$ cat src/rtl/xm23_int_ctrl_if.sv
`default_nettype none
// ============================================================================
//  Module      : xm23_int_ctrl_if
//  Description : Request/acknowledge handshake between the XM-23 priority
//                interrupt controller and the control unit. The controller
//                presents {valid, vector, priority} on pic_in. The control
//                unit returns pic_read and the current CPU priority.
//  Revision    : 1.0 - initial release
// ============================================================================
interface xm23_int_ctrl_if;
    logic [7:0] pic_in;     // [7] valid, [6:3] vector, [2:0] device priority
    logic       pic_read;   // control-unit acknowledge of the presented request
    logic [2:0] cpu_pri;    // PSW[7:5]

    // Interrupt controller side
    modport master (
        output pic_in,
        input  pic_read,
        input  cpu_pri
    );

    // Control-unit side
    modport slave (
        input  pic_in,
        output pic_read,
        output cpu_pri
    );
endinterface
`default_nettype wire

$ cat src/rtl/xm23_int_ctrl.sv
`default_nettype none
// ============================================================================
//  Module      : xm23_int_ctrl
//  Description : Priority interrupt controller for the XM-23 control unit.
//                It watches the CSR bytes of the five memory-mapped devices
//                and latches rising request edges. It arbitrates pending,
//                eligible devices against the CPU priority and presents one
//                registered request on pic_in. That request is held until
//                the control unit acknowledges it or the request becomes
//                stale. All state advances on the falling clock edge, which
//                matches the CPU bus mux.
//  Revision    : 1.0 - initial release
// ============================================================================
module xm23_int_ctrl #(
    parameter logic [3:0] VEC_BASE = 4'd0,   // vector of device 0
    parameter int         NUM_DEV  = 5       // 0 tmr, 1 kb, 2 scr, 3 tl, 4 pb
) (
    input  wire logic               Clock,
    input  wire logic               Reset,
    input  wire logic [7:0]         csr_tmr,
    input  wire logic [7:0]         csr_kb,
    input  wire logic [7:0]         csr_scr,
    input  wire logic [7:0]         csr_tl,
    input  wire logic [7:0]         csr_pb,
    xm23_int_ctrl_if.master         bus,
    output logic [NUM_DEV-1:0]      int_pending
);

    localparam int IDX_W = (NUM_DEV > 1) ? $clog2(NUM_DEV) : 1;

    typedef enum logic [1:0] {
        IDLE    = 2'd0,
        PRESENT = 2'd1,
        ACK     = 2'd2
    } state_t;

    // ------------------------------------------------------------------
    // Device CSR decode
    // ------------------------------------------------------------------
    logic [7:0]         w_csr [NUM_DEV];
    logic [2:0]         w_dev_pri [NUM_DEV];
    logic [NUM_DEV-1:0] w_req;
    logic [NUM_DEV-1:0] w_elig;
    logic [NUM_DEV-1:0] w_unused_csr_bits;

    logic [NUM_DEV-1:0] r_prev;
    logic [NUM_DEV-1:0] r_pend;
    logic [NUM_DEV-1:0] w_pend_nxt;
    logic [NUM_DEV-1:0] w_rise;
    logic [NUM_DEV-1:0] w_ack_clr;

    // Map the fixed device ports onto an indexed array. Any device slots
    // beyond the five physical devices read as idle.
    generate
        for (genvar gi = 0; gi < NUM_DEV; gi++) begin : g_csr
            if (gi == 0) begin : g_tmr
                assign w_csr[gi] = csr_tmr;
            end else if (gi == 1) begin : g_kb
                assign w_csr[gi] = csr_kb;
            end else if (gi == 2) begin : g_scr
                assign w_csr[gi] = csr_scr;
            end else if (gi == 3) begin : g_tl
                assign w_csr[gi] = csr_tl;
            end else if (gi == 4) begin : g_pb
                assign w_csr[gi] = csr_pb;
            end else begin : g_none
                assign w_csr[gi] = 8'h00;
            end
        end
    endgenerate

    // Per-device request level, priority and eligibility. CSR bits 1 and 4
    // carry no interrupt meaning.
    generate
        for (genvar gi = 0; gi < NUM_DEV; gi++) begin : g_dev
            assign w_req[gi]             = w_csr[gi][0] & (w_csr[gi][2] | w_csr[gi][3]);
            assign w_dev_pri[gi]         = w_csr[gi][7:5];
            assign w_elig[gi]            = r_pend[gi] & (w_dev_pri[gi] > bus.cpu_pri);
            assign w_unused_csr_bits[gi] = w_csr[gi][1] ^ w_csr[gi][4];
        end
    endgenerate

    // A rising edge sets pend. This takes precedence over an acknowledge
    // in the same cycle. A low request level drops pend.
    assign w_rise     = w_req & ~r_prev;
    assign w_pend_nxt = w_rise | (r_pend & w_req & ~w_ack_clr);

    // Edge detector history and pending latches
    always_ff @(negedge Clock or posedge Reset) begin
        if (Reset) begin
            r_prev <= '0;
            r_pend <= '0;
        end else begin
            r_prev <= w_req;
            r_pend <= w_pend_nxt;
        end
    end

    // ------------------------------------------------------------------
    // Arbitration: highest device priority wins; on a tie the strict
    // compare keeps the lowest index found first.
    // ------------------------------------------------------------------
    logic             w_any;
    logic [IDX_W-1:0] w_win_idx;
    logic [2:0]       w_win_pri;

    // Combinational priority search over eligible devices
    always_comb begin
        w_any     = 1'b0;
        w_win_idx = '0;
        w_win_pri = 3'd0;
        for (int i = 0; i < NUM_DEV; i++) begin
            if (w_elig[i] && (!w_any || (w_dev_pri[i] > w_win_pri))) begin
                w_any     = 1'b1;
                w_win_idx = IDX_W'(i);
                w_win_pri = w_dev_pri[i];
            end
        end
    end

    // ------------------------------------------------------------------
    // Request FSM
    // ------------------------------------------------------------------
    state_t           r_state;
    state_t           w_state_nxt;
    logic [7:0]       r_pic_in;
    logic [7:0]       w_pic_nxt;
    logic [IDX_W-1:0] r_idx;
    logic [IDX_W-1:0] w_idx_nxt;
    logic [2:0]       r_pri;
    logic [2:0]       w_pri_nxt;

    // Next state, next registered request and acknowledge clear
    always_comb begin
        w_state_nxt = r_state;
        w_pic_nxt   = 8'h00;
        w_idx_nxt   = r_idx;
        w_pri_nxt   = r_pri;
        w_ack_clr   = '0;
        case (r_state)
            IDLE: begin
                if (w_any) begin
                    w_state_nxt = PRESENT;
                    w_idx_nxt   = w_win_idx;
                    w_pri_nxt   = w_win_pri;
                    w_pic_nxt   = {1'b1, VEC_BASE + 4'(w_win_idx), w_win_pri};
                end
            end
            PRESENT: begin
                if (bus.pic_read) begin
                    // Acknowledge beats a simultaneous loss of eligibility
                    w_ack_clr[r_idx] = 1'b1;
                    w_state_nxt      = ACK;
                end else if (!r_pend[r_idx] || (bus.cpu_pri >= r_pri)) begin
                    w_state_nxt = IDLE;
                end else begin
                    // Held stable: a higher-priority arrival does not preempt
                    w_pic_nxt = r_pic_in;
                end
            end
            ACK: begin
                // One cycle of deasserted pic_in before re-arbitration
                w_state_nxt = IDLE;
            end
            default: begin
                w_state_nxt = IDLE;
            end
        endcase
    end

    // State and registered request
    always_ff @(negedge Clock or posedge Reset) begin
        if (Reset) begin
            r_state  <= IDLE;
            r_pic_in <= 8'h00;
            r_idx    <= '0;
            r_pri    <= 3'd0;
        end else begin
            r_state  <= w_state_nxt;
            r_pic_in <= w_pic_nxt;
            r_idx    <= w_idx_nxt;
            r_pri    <= w_pri_nxt;
        end
    end

    assign bus.pic_in  = r_pic_in;
    assign int_pending = r_pend;

endmodule
`default_nettype wire

$ cat src/flat_wrapper.sv
// flat-port wrapper written by rule: the top's interface ports become plain ports
module xm23_int_ctrl_flat 
#(
    parameter logic [3:0] VEC_BASE = 4'd0,                        
    parameter int         NUM_DEV  = 5                                        
)
  (Clock, Reset, csr_tmr, csr_kb, csr_scr, csr_tl, csr_pb, int_pending, bus_pic_in, bus_pic_read, bus_cpu_pri);
  xm23_int_ctrl_if bus_i ();
  input  wire logic Clock;
  input  wire logic Reset;
  input  wire logic [7:0] csr_tmr;
  input  wire logic [7:0] csr_kb;
  input  wire logic [7:0] csr_scr;
  input  wire logic [7:0] csr_tl;
  input  wire logic [7:0] csr_pb;
  output logic [NUM_DEV-1:0] int_pending;
  output wire logic [$bits(bus_i.pic_in)-1:0] bus_pic_in;
  input wire logic [$bits(bus_i.pic_read)-1:0] bus_pic_read;
  input wire logic [$bits(bus_i.cpu_pri)-1:0] bus_cpu_pri;
  assign bus_pic_in = bus_i.pic_in;
  assign bus_i.pic_read = bus_pic_read;
  assign bus_i.cpu_pri = bus_cpu_pri;
  xm23_int_ctrl #(.VEC_BASE(VEC_BASE), .NUM_DEV(NUM_DEV)) u_core (.Clock(Clock), .Reset(Reset), .csr_tmr(csr_tmr), .csr_kb(csr_kb), .csr_scr(csr_scr), .csr_tl(csr_tl), .csr_pb(csr_pb), .bus(bus_i), .int_pending(int_pending));
endmodule
$ cat config.mk
export PLATFORM = asap7
export DESIGN_NAME = xm23_int_ctrl_flat
export DESIGN_NICKNAME = d
export VERILOG_FILES = /design/src/rtl/xm23_int_ctrl_if.sv /design/src/rtl/xm23_int_ctrl.sv /design/src/flat_wrapper.sv
export SDC_FILE = /design/constraint.sdc
export NUM_CORES = 1
export LEC_CHECK = 0
export ABC_AREA = 0
export BUFFER_PORTS_ARGS = -buffer_cell BUFx4_ASAP7_75t_R
export CORE_MARGIN = 2.5
export CORE_UTILIZATION = 45
export CORNER = BC
export CTS_BUF_LIST = BUFx4_ASAP7_75t_R BUFx8_ASAP7_75t_R
export CTS_CLUSTER_DIAMETER = 10
export DETAILED_ROUTE_END_ITERATION = 12
export GPL_TIMING_DRIVEN = 0
export MAX_ROUTING_LAYER = M5
export PLACE_DENSITY = 0.76
export REMOVE_ABC_BUFFERS = 1
export SYNTH_ARGS = -nofsm -noshare
export SYNTH_HDL_FRONTEND = slang
export SYNTH_SLANG_ARGS = --single-unit
$ cat constraint.sdc
# times in ps, capacitances in fF
create_clock -name Clock -period 466 [get_ports Clock]
set_clock_uncertainty 10 [all_clocks]
set_input_delay 23.3 -clock Clock [delete_from_list [all_inputs] [get_ports Clock]]
set_output_delay 23.3 -clock Clock [all_outputs]
set_load 0.5 [all_outputs]
Yosys cells after proc, flatten, opt, wreduce, memory -nomap -nowiden
Index checks and enable logic that the tools add are counted.

Bitwise gates (word level): 21. Equality and inequality tests: 3. Magnitude comparators: 12. Reduce and logical (&&, ||, !) cells: 18. Muxes and demuxes: 28.

Operator list (count): $gt A3 B3 Y1 (9); $mux W8 (3); $mux W3 (6); $pmux W8 S2 (1); $and A5 B5 Y5 (3); $and A1 B1 Y1 (10); $mux W2 (5); $mux W5 (2); $not A5 Y5 (2); $mux W1 (8); $logic_and A1 B1 Y1 (5); $logic_not A1 Y1 (5); $logic_or A1 B1 Y1 (5); $or A1 B1 Y1 (5); $or A5 B5 Y5 (1); $lt A3 B4 Y1 const B (1); $pmux W2 S2 (1); $reduce_and A2 Y1 (2); $bmux W1 S3 (1); $demux W1 S3 (1); $ge A3 B1 Y1 const B (1); $ge A3 B3 Y1 (1); $ne A3 B2 Y1 const B (1); $eq A2 B1 Y1 const B (1); other kinds (2) (2).

Input bits: 46. Output and inout port bits: 13. Bits in registers: 26.

Longest topological paths before layout
Gate-level depths: netlist of the first run.

Depth after elaboration: 21. Gate-level depth with buffers: 16. Depth with buffers taken out: 15.

==> results by group, run 1 <==
Run status
  – Outcome: finished, violations left
  – Failing checks: negative setup slack

Floorplanning
  – Io pins: 59
  – Initial Utilization: 0.4763
  – DIE WIDTH: 12.94 microns
  – Die height: 12.94 microns
  – Core Area: 59.60 sq um
  – Rows: 28
  – Die ar.: 167.5 sq um

STA
  – Slew margin rel.: 0.5144
  – Setup TNS: -1284 ps
  – Slew Limit Fails: 0
  – Setup WS post-layout: -117.1 ps
  – RSZ-0062 raised after global routing: yes
  – Number of setup violations in the final report: 12
  – Slew @ Worst Pin: 155.4 ps
  – Final Hold Vio Count: 0

Route
  – Routed length on M3: 312 microns
  – DR pass1 iterations: 4
  – Routed Antenna Nets: 0
  – Via count: 2489
  – 1st-iter DRT viols: 103
  – Routed WL per cell: 1.758 microns
  – WL final: 698 microns
  – DR WL M4: 115 microns
  – Via density: 6.270
  – Wl on M2: 230 microns
  – Drt drc: 0

Worst setup path
  – Critical Path Sink: u_core.bus.pic_in[1]$_DFFE_NP0P_
  – Worst r2r path cells: 15
  – CP Class: input pin to flip-flop
  – Critical path origin: bus_cpu_pri[2]
  – R2R Setup Slk: 59 ps
  – RR Endpoint: u_core.bus.pic_in[1]$_DFFE_NP0P_
  – Slowest cell on the critical path: OR4x2
  – Worst r2r src: u_core.int_pending[0]$_DFF_NP0_
  – CP delay by family, top: compound AO/OA/AOI/OAI gates
  – CP Capture Type: flip-flop
  – Setup crit start kind: input pin
  – Crit path largest cell delay: 37 ps
  – Worst path cell trace: BUFx12f, INVx5, AO32x1, AO21x1, OA211x2, OA211x2, OA211x2, OA21x2, OA211x2, OR4x2, AND3x1, OR3x4, OA221x2, OAI21x1, AND4x1, AO221x2
  – Required @ worst endpoint: 259 ps
  – Max FO, Critical Path: 5
  – CP Depth: 16
  – CP bufs+invs: 2
  – Crit-path most repeated cell: OA211x2
  – Data arrival, critical path: 376 ps

Flow run
  – Max Cap Violations: 0

Pwr
  – Pwr Density: 7947 nW/um^2
  – Max VDD drop: 1.944 mV
  – Power Total: 0.0003122 W
  – Leak: 22.30 nW

Placement
  – Placed cells: 350
  – I/O Buffers: 47
  – Gpl congestion: 0.6066
  – DP HPWL: 558.1 microns

CTS
  – CTS Buf Count: 3
  – CTS tree: done
  – Worst skew pair latency: 54 ps
  – Clock Tree Buf Depth: 2
  – Clock transition at path regs: 9 ps
  – CTS root buffer: BUFx4
  – H-tree depth: 1
  – Clk sinks: 25

Hold path
  – Worst Hold Class: flip-flop to flip-flop

Synth
  – Synth top area share: 0.3338
  – Netlist cell types: 40
  – Area contributors post-synth: DFFASRHQNx1 33%, OA21x2 7.9%, AO21x1 6.5%
  – Number of synthesized register bits: 25
  – Top post-synthesis cells by count: 35 x INVx1, 25 x DFFASRHQNx1, 22 x OA21x2
  – Main synth FF type: DFFASRHQNx1
  – Cells after Synth: 227
  – Post-Syn Area: 28.39 sq um
  – Synthesized area per cell: 0.1251 sq um
  – Synth Warn #: 1
  – Sequential area share after synthesis: 0.3338
  – Ys async rst share: 1.000
  – Area leader, netlist: DFFASRHQNx1
  – Top-count cell post-synth: INVx1

Cells and area
  – Synth-to-layout area growth: 38.37%
  – Post-Layout Cell Count: 397
  – Final core occ: 0.6590
  – Final nets: 388
  – # diodes: 0
  – Share of cells above drive strength 1: 0.4340

GRT
  – First-pass GRT wire length: 1.102 mm
  – Total Routing Usage GR: 0.06578
  – Pin count of the biggest net entering global routing: 26
  – GRT overflow: 0
  – Vias in the first global route: 2436
[routing by layer]
metal | share of wire | vias to the layer above | GRT usage
M1 | - | 996 | -
M2 | 0.33 | 1309 | 0.09310
M3 | 0.45 | 151 | 0.09211
M4 | 0.16 | 33 | 0.04242
M5 | 0.054 | 0 | 0.02282
M6 | 0 | 0 | -
M7 | 0 | - | -
[cells in the final DEF (no fill, tap or decap), drive strengths merged, types with 6 or more instances in the layout]
cell	Yosys	routed
INV	40	65
TIEHI	1	25
OA211	10	10
AOI21	6	6
OA21	22	22
OR2	7	7
BUF	4	69
AND2	10	10
MAJ	8	8
AO21	25	25
NAND2	10	10
AND3	14	14
NOR2	9	9
OAI21	8	8
DFFASRHQN	25	25
[worst min path at each step]
stage	start	end	slack, ps	cells after the start
finish	u_core.r_prev[4]$_DFF_NP0_	u_core.int_pending[4]$_DFF_NP0_	30	1
global route	u_core.r_prev[3]$_DFF_NP0_	u_core.int_pending[3]$_DFF_NP0_	32	1
CTS	u_core.r_prev[4]$_DFF_NP0_	u_core.int_pending[4]$_DFF_NP0_	29	1
detailed placement	u_core.r_prev[2]$_DFF_NP0_	u_core.int_pending[2]$_DFF_NP0_	32	1
global placement	u_core.r_prev[2]$_DFF_NP0_	u_core.int_pending[2]$_DFF_NP0_	32	1
floorplan	u_core.r_prev[0]$_DFF_NP0_	u_core.int_pending[0]$_DFF_NP0_	31	1
[timing repair]
item	CTS	global route
setup endpoints to repair	12	12
gates resized for setup	26	0
setup buffers	15	4
hold endpoints to repair	0	0
hold buffers	0	0
gates cloned	0	0
pin swaps	20	16
[layout make-up]
cell class,instances,area [sq um]
fill,350,20.32
multi-input combinational,156,16.58
sequential,25,9.477
timing repair buffer,66,7.057
inverter,39,1.954
tap,56,1.633
clock inverter,26,1.137
tie,26,1.137
clock buffer,3,0.3062
[report_power, final]
group	internal, W	switching [W]	total, W	leakage [nW]
combinational	0.0000749	0.0000623	0.000137	18.9
clock	0.0000280	0.0000475	0.0000755	0.652
sequential	0.0000847	0.0000147	0.0000994	2.74
[sequential cells by signal, indices dropped and copies added (netlist names)]
name,count
u_core.r_prev,5
u_core.bus.pic_in,7
u_core.int_pending,5
u_core.r_state,2
u_core.r_pri,3
u_core.r_idx,3
[stage by stage]
step	area, sq um	worst slack (ps)	hold slack [ps]
global placement	35.43	-197.9	31.57
detailed placement	35.43	-200.5	32.16
floorplan	29.00	-162.6	31.45
finish	39.28	-117.1	29.91
global route	39.28	-118.9	31.63
CTS	38.93	-115.3	29.48
[logic make-up (layout without fill, tap and decap cells)]
group                      Yosys count  after routing  share of synthesized area
AOI/OAI and AO/OA                   86             86                     0.3395
adders and majority gates            8              8                    0.03698
buffers and inverters               44            134                    0.08166
DFF                                 25             25                     0.3338
other                                2             26                   0.003082
and+or+nand+nor                     62             62                     0.2049
(Power assumes the default switching activity.)
==> inputs of run 2 (changes only) <==
--- a/config.mk
+++ b/config.mk
@@ -5,7 +5,7 @@
 export SDC_FILE = /design/constraint.sdc
 export NUM_CORES = 1
 export LEC_CHECK = 0
-export ABC_AREA = 0
+export ABC_AREA = 1
 export BUFFER_PORTS_ARGS = -buffer_cell BUFx4_ASAP7_75t_R
 export CORE_MARGIN = 2.5
 export CORE_UTILIZATION = 45
@@ -15,7 +15,7 @@
 export DETAILED_ROUTE_END_ITERATION = 12
 export GPL_TIMING_DRIVEN = 0
 export MAX_ROUTING_LAYER = M5
-export PLACE_DENSITY = 0.76
+export PLACE_DENSITY = 0.73
 export REMOVE_ABC_BUFFERS = 1
 export SYNTH_ARGS = -nofsm -noshare
 export SYNTH_HDL_FRONTEND = slang
==> run 2 against run 1 <==
Compared with the run above:
- the flow still finishes with violations (negative setup slack)
- die area rose by 21%
- non-clock buffer count rose by 29
- total power rose by 23%
- core utilization fell by 2.3 points
- synthesized cell count rose by 37%
- sequential power rose by 6%
- register-to-register slack got worse by 37 ps
- first-iteration DRC count fell by 50%
- critical path type unchanged
- critical endpoint is now u_core.r_idx[2]$_DFFE_NP0P_
==> results by group, run 2 <==
Floorplanning
  – Initial Utilization: 0.4713
  – Io pins: 59
  – Die ar.: 203.2 sq um
  – Rows: 33
  – Core Area: 81.79 sq um
  – DIE WIDTH: 14.26 microns
  – Die height: 14.26 microns

Run status
  – Outcome: finished, violations left
  – Failing checks: negative setup slack

Pwr
  – Leak: 29.27 nW
  – Max VDD drop: 2.358 mV
  – Pwr Density: 7361 nW/um^2

GRT
  – Pin count of the biggest net entering global routing: 26
  – Vias in the first global route: 3096
  – First-pass GRT wire length: 1.497 mm
  – GRT overflow: 0
  – Total Routing Usage GR: 0.07071

Placement
  – Dpl ws: -243.5 ps
  – DP HPWL: 705.2 microns
  – Gpl congestion: 0.6018
  – I/O Buffers: 47
  – Placed cells: 435
  – DP Area: 44.63 sq um

CTS
  – H-tree depth: 1
  – CTS root buffer: BUFx4
  – CTS Buf Count: 3
  – Clock Tree Buf Depth: 2
  – CTS Hold Bufs: 0
  – CTS tree: done
  – Clk sinks: 25
  – Worst skew pair latency: 55 ps
  – Clock transition at path regs: 10 ps

STA
  – Final Hold Vio Count: 0
  – Number of setup violations in the final report: 12
  – Setup WS post-layout: -134.5 ps
  – RSZ-0062 raised after global routing: yes
  – Slew Limit Fails: 0
  – Slew @ Worst Pin: 151.7 ps
  – Setup TNS: -1551 ps
  – Slew margin rel.: 0.5261

Cells and area
  – Synth-to-layout area growth: 34.87%
  – # diodes: 0
  – Most frequent cells in the layout: 69 x INVx1, 44 x BUFx4, 43 x BUFx3, 41 x AOI21x1, 40 x OAI21x1
  – Share of cells above drive strength 1: 0.3438
  – Final nets: 492
  – Max FFs per register: 7
  – Cell area after layout: 51.99 sq um
  – Final core occ: 0.6357
  – Post-Layout Cell Count: 511
  – Commonest non-fill, non-tap cell in the layout: INVx1
  – Fillers: 454

Worst setup path
  – CP Class: input pin to flip-flop
  – CP Capture Type: flip-flop
  – Crit-path most repeated cell: OAI21x1
  – CP delay by family, top: compound AO/OA/AOI/OAI gates
  – Required @ worst endpoint: 262 ps
  – Data arrival, critical path: 396 ps
  – R2R Setup Slk: 22 ps
  – CP bufs+invs: 5
  – Setup crit start kind: input pin
  – Slowest cell on the critical path: OAI21x1
  – Max FO, Critical Path: 7
  – Crit path largest cell delay: 28 ps

Route
  – Routed Antenna Nets: 0
  – Via count: 3189
  – DR pass1 iterations: 4
  – Drt drc: 0
  – Routed WL per cell: 1.812 microns
  – Via density: 6.241
  – WL final: 926 microns
  – 1st-iter DRT viols: 52

Synth
  – Top post-synthesis cells by count: 48 x INVx1, 41 x AOI21x1, 40 x OAI21x1
  – Netlist cell types: 34
  – Sequential area share after synthesis: 0.2458
  – Synth top area share: 0.2458
  – Area contributors post-synth: DFFASRHQNx1 25%, AOI21x1 12%, OAI21x1 12%
  – Top-count cell post-synth: INVx1
  – Synthesized area per cell: 0.1236 sq um
  – Cells after Synth: 312
  – Post-Syn Area: 38.55 sq um
  – Main synth FF type: DFFASRHQNx1
  – Area leader, netlist: DFFASRHQNx1
  – Synth Warn #: 1
  – Number of synthesized register bits: 25
  – Ys async rst share: 1.000

Hold path
  – Worst Hold Class: flip-flop to flip-flop

Flow run
  – Max Cap Violations: 0
## run 2: power breakdown
group / internal [W] / switching [W]
Sequential: 0.0000931 / 0.0000120
Combinational: 0.0000861 / 0.000111
Clock: 0.0000295 / 0.0000509
## run 2: metrics by stage
step           hold WS, ps  power (W)
2_1_floorplan        31.09  0.0002569
3_3_place_gp         31.55  0.0002964
3_5_place_dp         31.93  0.0002981
4_1_cts              30.89  0.0003786
5_1_grt              32.42  0.0004015
6_report             30.52  0.0003827
## run 2: final timing paths
path | startpoint | to | depth (start not counted)
max in group asynchronous | Reset | u_core.r_state[1]$_DFFE_NP0P_ | 2
worst max-delay path | csr_tmr[6] | u_core.r_idx[2]$_DFFE_NP0P_ | 25
worst min-delay path | u_core.r_prev[3]$_DFF_NP0_ | u_core.int_pending[3]$_DFF_NP0_ | 1
worst max register to register | u_core.int_pending[0]$_DFF_NP0_ | u_core.r_idx[2]$_DFFE_NP0P_ | 24
min in group asynchronous | Reset | u_core.bus.pic_in[4]$_DFFE_NP0P_ | 2
worst min register to register | u_core.r_prev[3]$_DFF_NP0_ | u_core.int_pending[3]$_DFF_NP0_ | 1
## run 2: logic make-up (layout without fill, tap and decap cells)
group                  after synthesis  after routing  share of synthesized area
and+or+nand+nor                     95             95                     0.2750
DFF                                 25             25                     0.2458
buffers and inverters               70            179                     0.1146
other                                2             26                   0.002269
AOI/OAI and AO/OA                  120            120                     0.3623
## run 2: per-layer routing
metal | global-route usage | wire (microns) | part of all wire
M4 | 0.02919 | 129 | 0.14
M6 | - | 0 | 0
M2 | 0.1120 | 314 | 0.34
M3 | 0.1082 | 455 | 0.49
M5 | 0.01486 | 27 | 0.029
M7 | - | 0 | 0
## run 2: cell type report
type,count,area (sq um),share of cell area
inverter,55,2.872,0.05524
clock buffer,3,0.3062,0.005889
tap,66,1.925,0.03702
multi-input combinational,215,25.33,0.4871
tie,26,1.137,0.02187
sequential,25,9.477,0.1823
clock inverter,26,1.196,0.02299
timing repair buffer,95,9.754,0.1876
## run 2: what timing repair did
item                       CTS  global route
pin swaps                   40            21
setup buffers               36            12
resized for setup           34             1
setup endpoints to repair   13            13
==> inputs of run 3 (changes only) <==
--- a/config.mk
+++ b/config.mk
@@ -7,6 +7,7 @@
 export LEC_CHECK = 0
 export ABC_AREA = 1
 export BUFFER_PORTS_ARGS = -buffer_cell BUFx4_ASAP7_75t_R
+export CORE_ASPECT_RATIO = 0.6
 export CORE_MARGIN = 2.5
 export CORE_UTILIZATION = 45
 export CORNER = BC
==> run 3 against run 2 <==
Compared with the run above:
- the run still ends with negative setup slack unresolved
- core utilization is 0.51 points lower
- sequential cell count stayed put
- critical path depth is 1 higher
- sequential power hardly changed
- die area is 1.5% higher
- first-iteration DRC count is 13% higher
- count of clock-buffer cells in the layout stayed put
==> results by group, run 3 (synthesized netlist as in run 2, its figures left out) <==
CTS
  – Clk sinks: 25
  – CTS root buffer: BUFx4
  – Clock Tree Buf Depth: 2
  – CTS Buf Count: 3
  – Clock transition at path regs: 11 ps
  – CTS Hold Bufs: 0
  – Worst skew pair latency: 54 ps
  – CTS tree: done
  – H-tree depth: 1

Pwr
  – Leak: 28.41 nW
  – Flop pwr share: 0.276
  – Switching share of power: 0.4592
  – Max VDD drop: 2.571 mV
  – Share of power burned in combinational logic: 0.511
  – Switching power: 0.0001743 W
  – Internal: 0.0002053 W
  – Clk pwr share: 0.213
  – Pwr Density: 7509 nW/um^2

STA
  – Final Hold Vio Count: 0
  – Setup WS post-layout: -137.8 ps
  – Slew @ Worst Pin: 158.4 ps
  – Setup TNS: -1586 ps
  – Final hold slack: 29.25 ps
  – Number of setup violations in the final report: 12
  – Slew margin rel.: 0.5049
  – RSZ-0062 raised after global routing: yes
  – Slew Limit Fails: 0

Worst setup path
  – CP bufs+invs: 5
  – Data arrival, critical path: 397 ps
  – Slowest cell on the critical path: OAI21x1
  – Required @ worst endpoint: 259 ps
  – RR Endpoint: u_core.r_idx[2]$_DFFE_NP0P_
  – CP Class: input pin to flip-flop
  – CP Capture Type: flip-flop
  – CP delay by family, top: compound AO/OA/AOI/OAI gates
  – CP Depth: 26
  – Setup crit start kind: input pin
  – R2R Setup Slk: 20 ps
  – Critical path origin: bus_cpu_pri[1]
  – Critical Path Sink: u_core.r_idx[2]$_DFFE_NP0P_
  – Worst r2r path cells: 24
  – Max FO, Critical Path: 7
  – Crit-path most repeated cell: NAND2x1
  – Worst r2r src: u_core.int_pending[0]$_DFF_NP0_
  – Crit path largest cell delay: 28 ps

Placement
  – Gpl congestion: 0.6257
  – Placed cells: 419
  – DP HPWL: 744.8 microns
  – I/O Buffers: 47
  – Dpl ws: -247.9 ps
  – DP Area: 44.16 sq um

Cells and area
  – Cell area after layout: 50.56 sq um
  – Share of cells above drive strength 1: 0.3272
  – Max FFs per register: 7
  – Post-Layout Cell Count: 484
  – Final nets: 481
  – Most frequent cells in the layout: 69 x INVx1, 44 x BUFx4, 41 x AOI21x1, 40 x OAI21x1, 32 x BUFx3
  – Commonest non-fill, non-tap cell in the layout: INVx1
  – Synth-to-layout area growth: 31.16%
  – # diodes: 0

Route
  – Routed length on M3: 401 microns
  – Routed WL per cell: 1.963 microns
  – Drt drc: 0
  – Via count: 3257
  – Wl on M2: 389 microns
  – DR WL M4: 130 microns
  – DR pass1 iterations: 2
  – Via density: 6.729
  – WL final: 950 microns
  – 1st-iter DRT viols: 59
  – Routed Antenna Nets: 0

GRT
  – GRT overflow: 0
  – Total Routing Usage GR: 0.07285
  – Pin count of the biggest net entering global routing: 26
  – First-pass GRT wire length: 1.526 mm
  – Vias in the first global route: 3092

Floorplanning
  – Rows: 25
  – Die height: 12.17 microns
  – Io pins: 59
  – Die ar.: 206.2 sq um
  – Initial Utilization: 0.4807
  – DIE WIDTH: 16.95 microns
  – Core Area: 80.19 sq um

Run status
  – Failing checks: negative setup slack
  – Outcome: finished, violations left

Flow run
  – Max Cap Violations: 0

Hold path
  – Worst Hold Class: flip-flop to flip-flop
==> run 3: cell type report <==
cell class | count | area (sq um)
Clock buffer | 3 | 0.3062
Clock inverter | 26 | 1.196
Fill cell | 422 | 29.63
Inverter | 55 | 2.858
Multi-Input combinational cell | 215 | 25.25
Sequential cell | 25 | 9.477
Tap cell | 50 | 1.458
Tie cell | 26 | 1.137
Timing Repair Buffer | 84 | 8.879
==> run 3: how the worst min path moves through the flow <==
| stage | startpoint | slack (ps) | depth (start not counted) | end |
|---|---|---|---|---|
| after floorplan | u_core.r_prev[0]$_DFF_NP0_ | 31 | 1 | u_core.int_pending[0]$_DFF_NP0_ |
| after global placement | u_core.r_prev[0]$_DFF_NP0_ | 31 | 1 | u_core.int_pending[0]$_DFF_NP0_ |
| after detailed placement | u_core.r_prev[2]$_DFF_NP0_ | 31 | 1 | u_core.int_pending[2]$_DFF_NP0_ |
| after CTS | u_core.r_prev[4]$_DFF_NP0_ | 30 | 1 | u_core.int_pending[4]$_DFF_NP0_ |
| after global routing | u_core.r_prev[4]$_DFF_NP0_ | 31 | 1 | u_core.int_pending[4]$_DFF_NP0_ |
| final | u_core.r_prev[4]$_DFF_NP0_ | 29 | 1 | u_core.int_pending[4]$_DFF_NP0_ |
==> run 3: metal layers <==
metal	global-route usage	share of wire	up-vias
M5	0.01081	0.031	0
M7	-	0	-
M3	0.09810	0.42	198
M2	0.1352	0.41	1772
M1	-	-	1255
M6	-	0	0
M4	0.02950	0.14	32
==> run 3: per-stage QoR <==
stage          utilization  power [W]
2_1_floorplan            -  0.0002569
3_3_place_gp        0.5507  0.0002966
3_5_place_dp        0.5507  0.0002992
4_1_cts             0.6251  0.0003774
5_1_grt             0.6305  0.0003969
6_report            0.6305  0.0003797
==> run 3: timing repair <==
item | CTS | global route
pin swaps | 50 | 17
resized for setup | 36 | 0
setup endpoints to repair | 13 | 13
gates cloned | 0 | 0
setup buffers | 32 | 5
==> run 3: worst register-to-register path, stage delays in order (launching register included) <==
cell         delay, ps
DFFASRHQNx1         52
INVx2               13
OA21x2              18
OAI21x1             19
AOI211x1            21
INVx1               11
OAI21x1             26
BUFx3               21
NOR3x1               9
OAI21x1             12
NAND2x1             10
AOI21x1             11
BUFx6f              17
NOR3x2              16
OAI21x1             14
NAND2x1             10
OAI21x1             25
BUFx3               20
AOI21x1              8
OAI21x1             12
NAND2x1              8
OAI21x1             28
NAND2x2             14
NAND2x1             10
OA21x2              17
==> run 3: power groups by stage <==
| stage | sequential [W] | clock (W) | combinational [W] |
|---|---|---|---|
| detailed placement | 0.000106 | 0.0000166 | 0.000177 |
| global route | 0.000106 | 0.0000880 | 0.000203 |
| global placement | 0.000105 | 0.0000166 | 0.000174 |
| finish | 0.000105 | 0.0000809 | 0.000194 |
| floorplan | 0.000104 | 0.0000166 | 0.000136 |
| CTS | 0.000105 | 0.0000809 | 0.000192 |
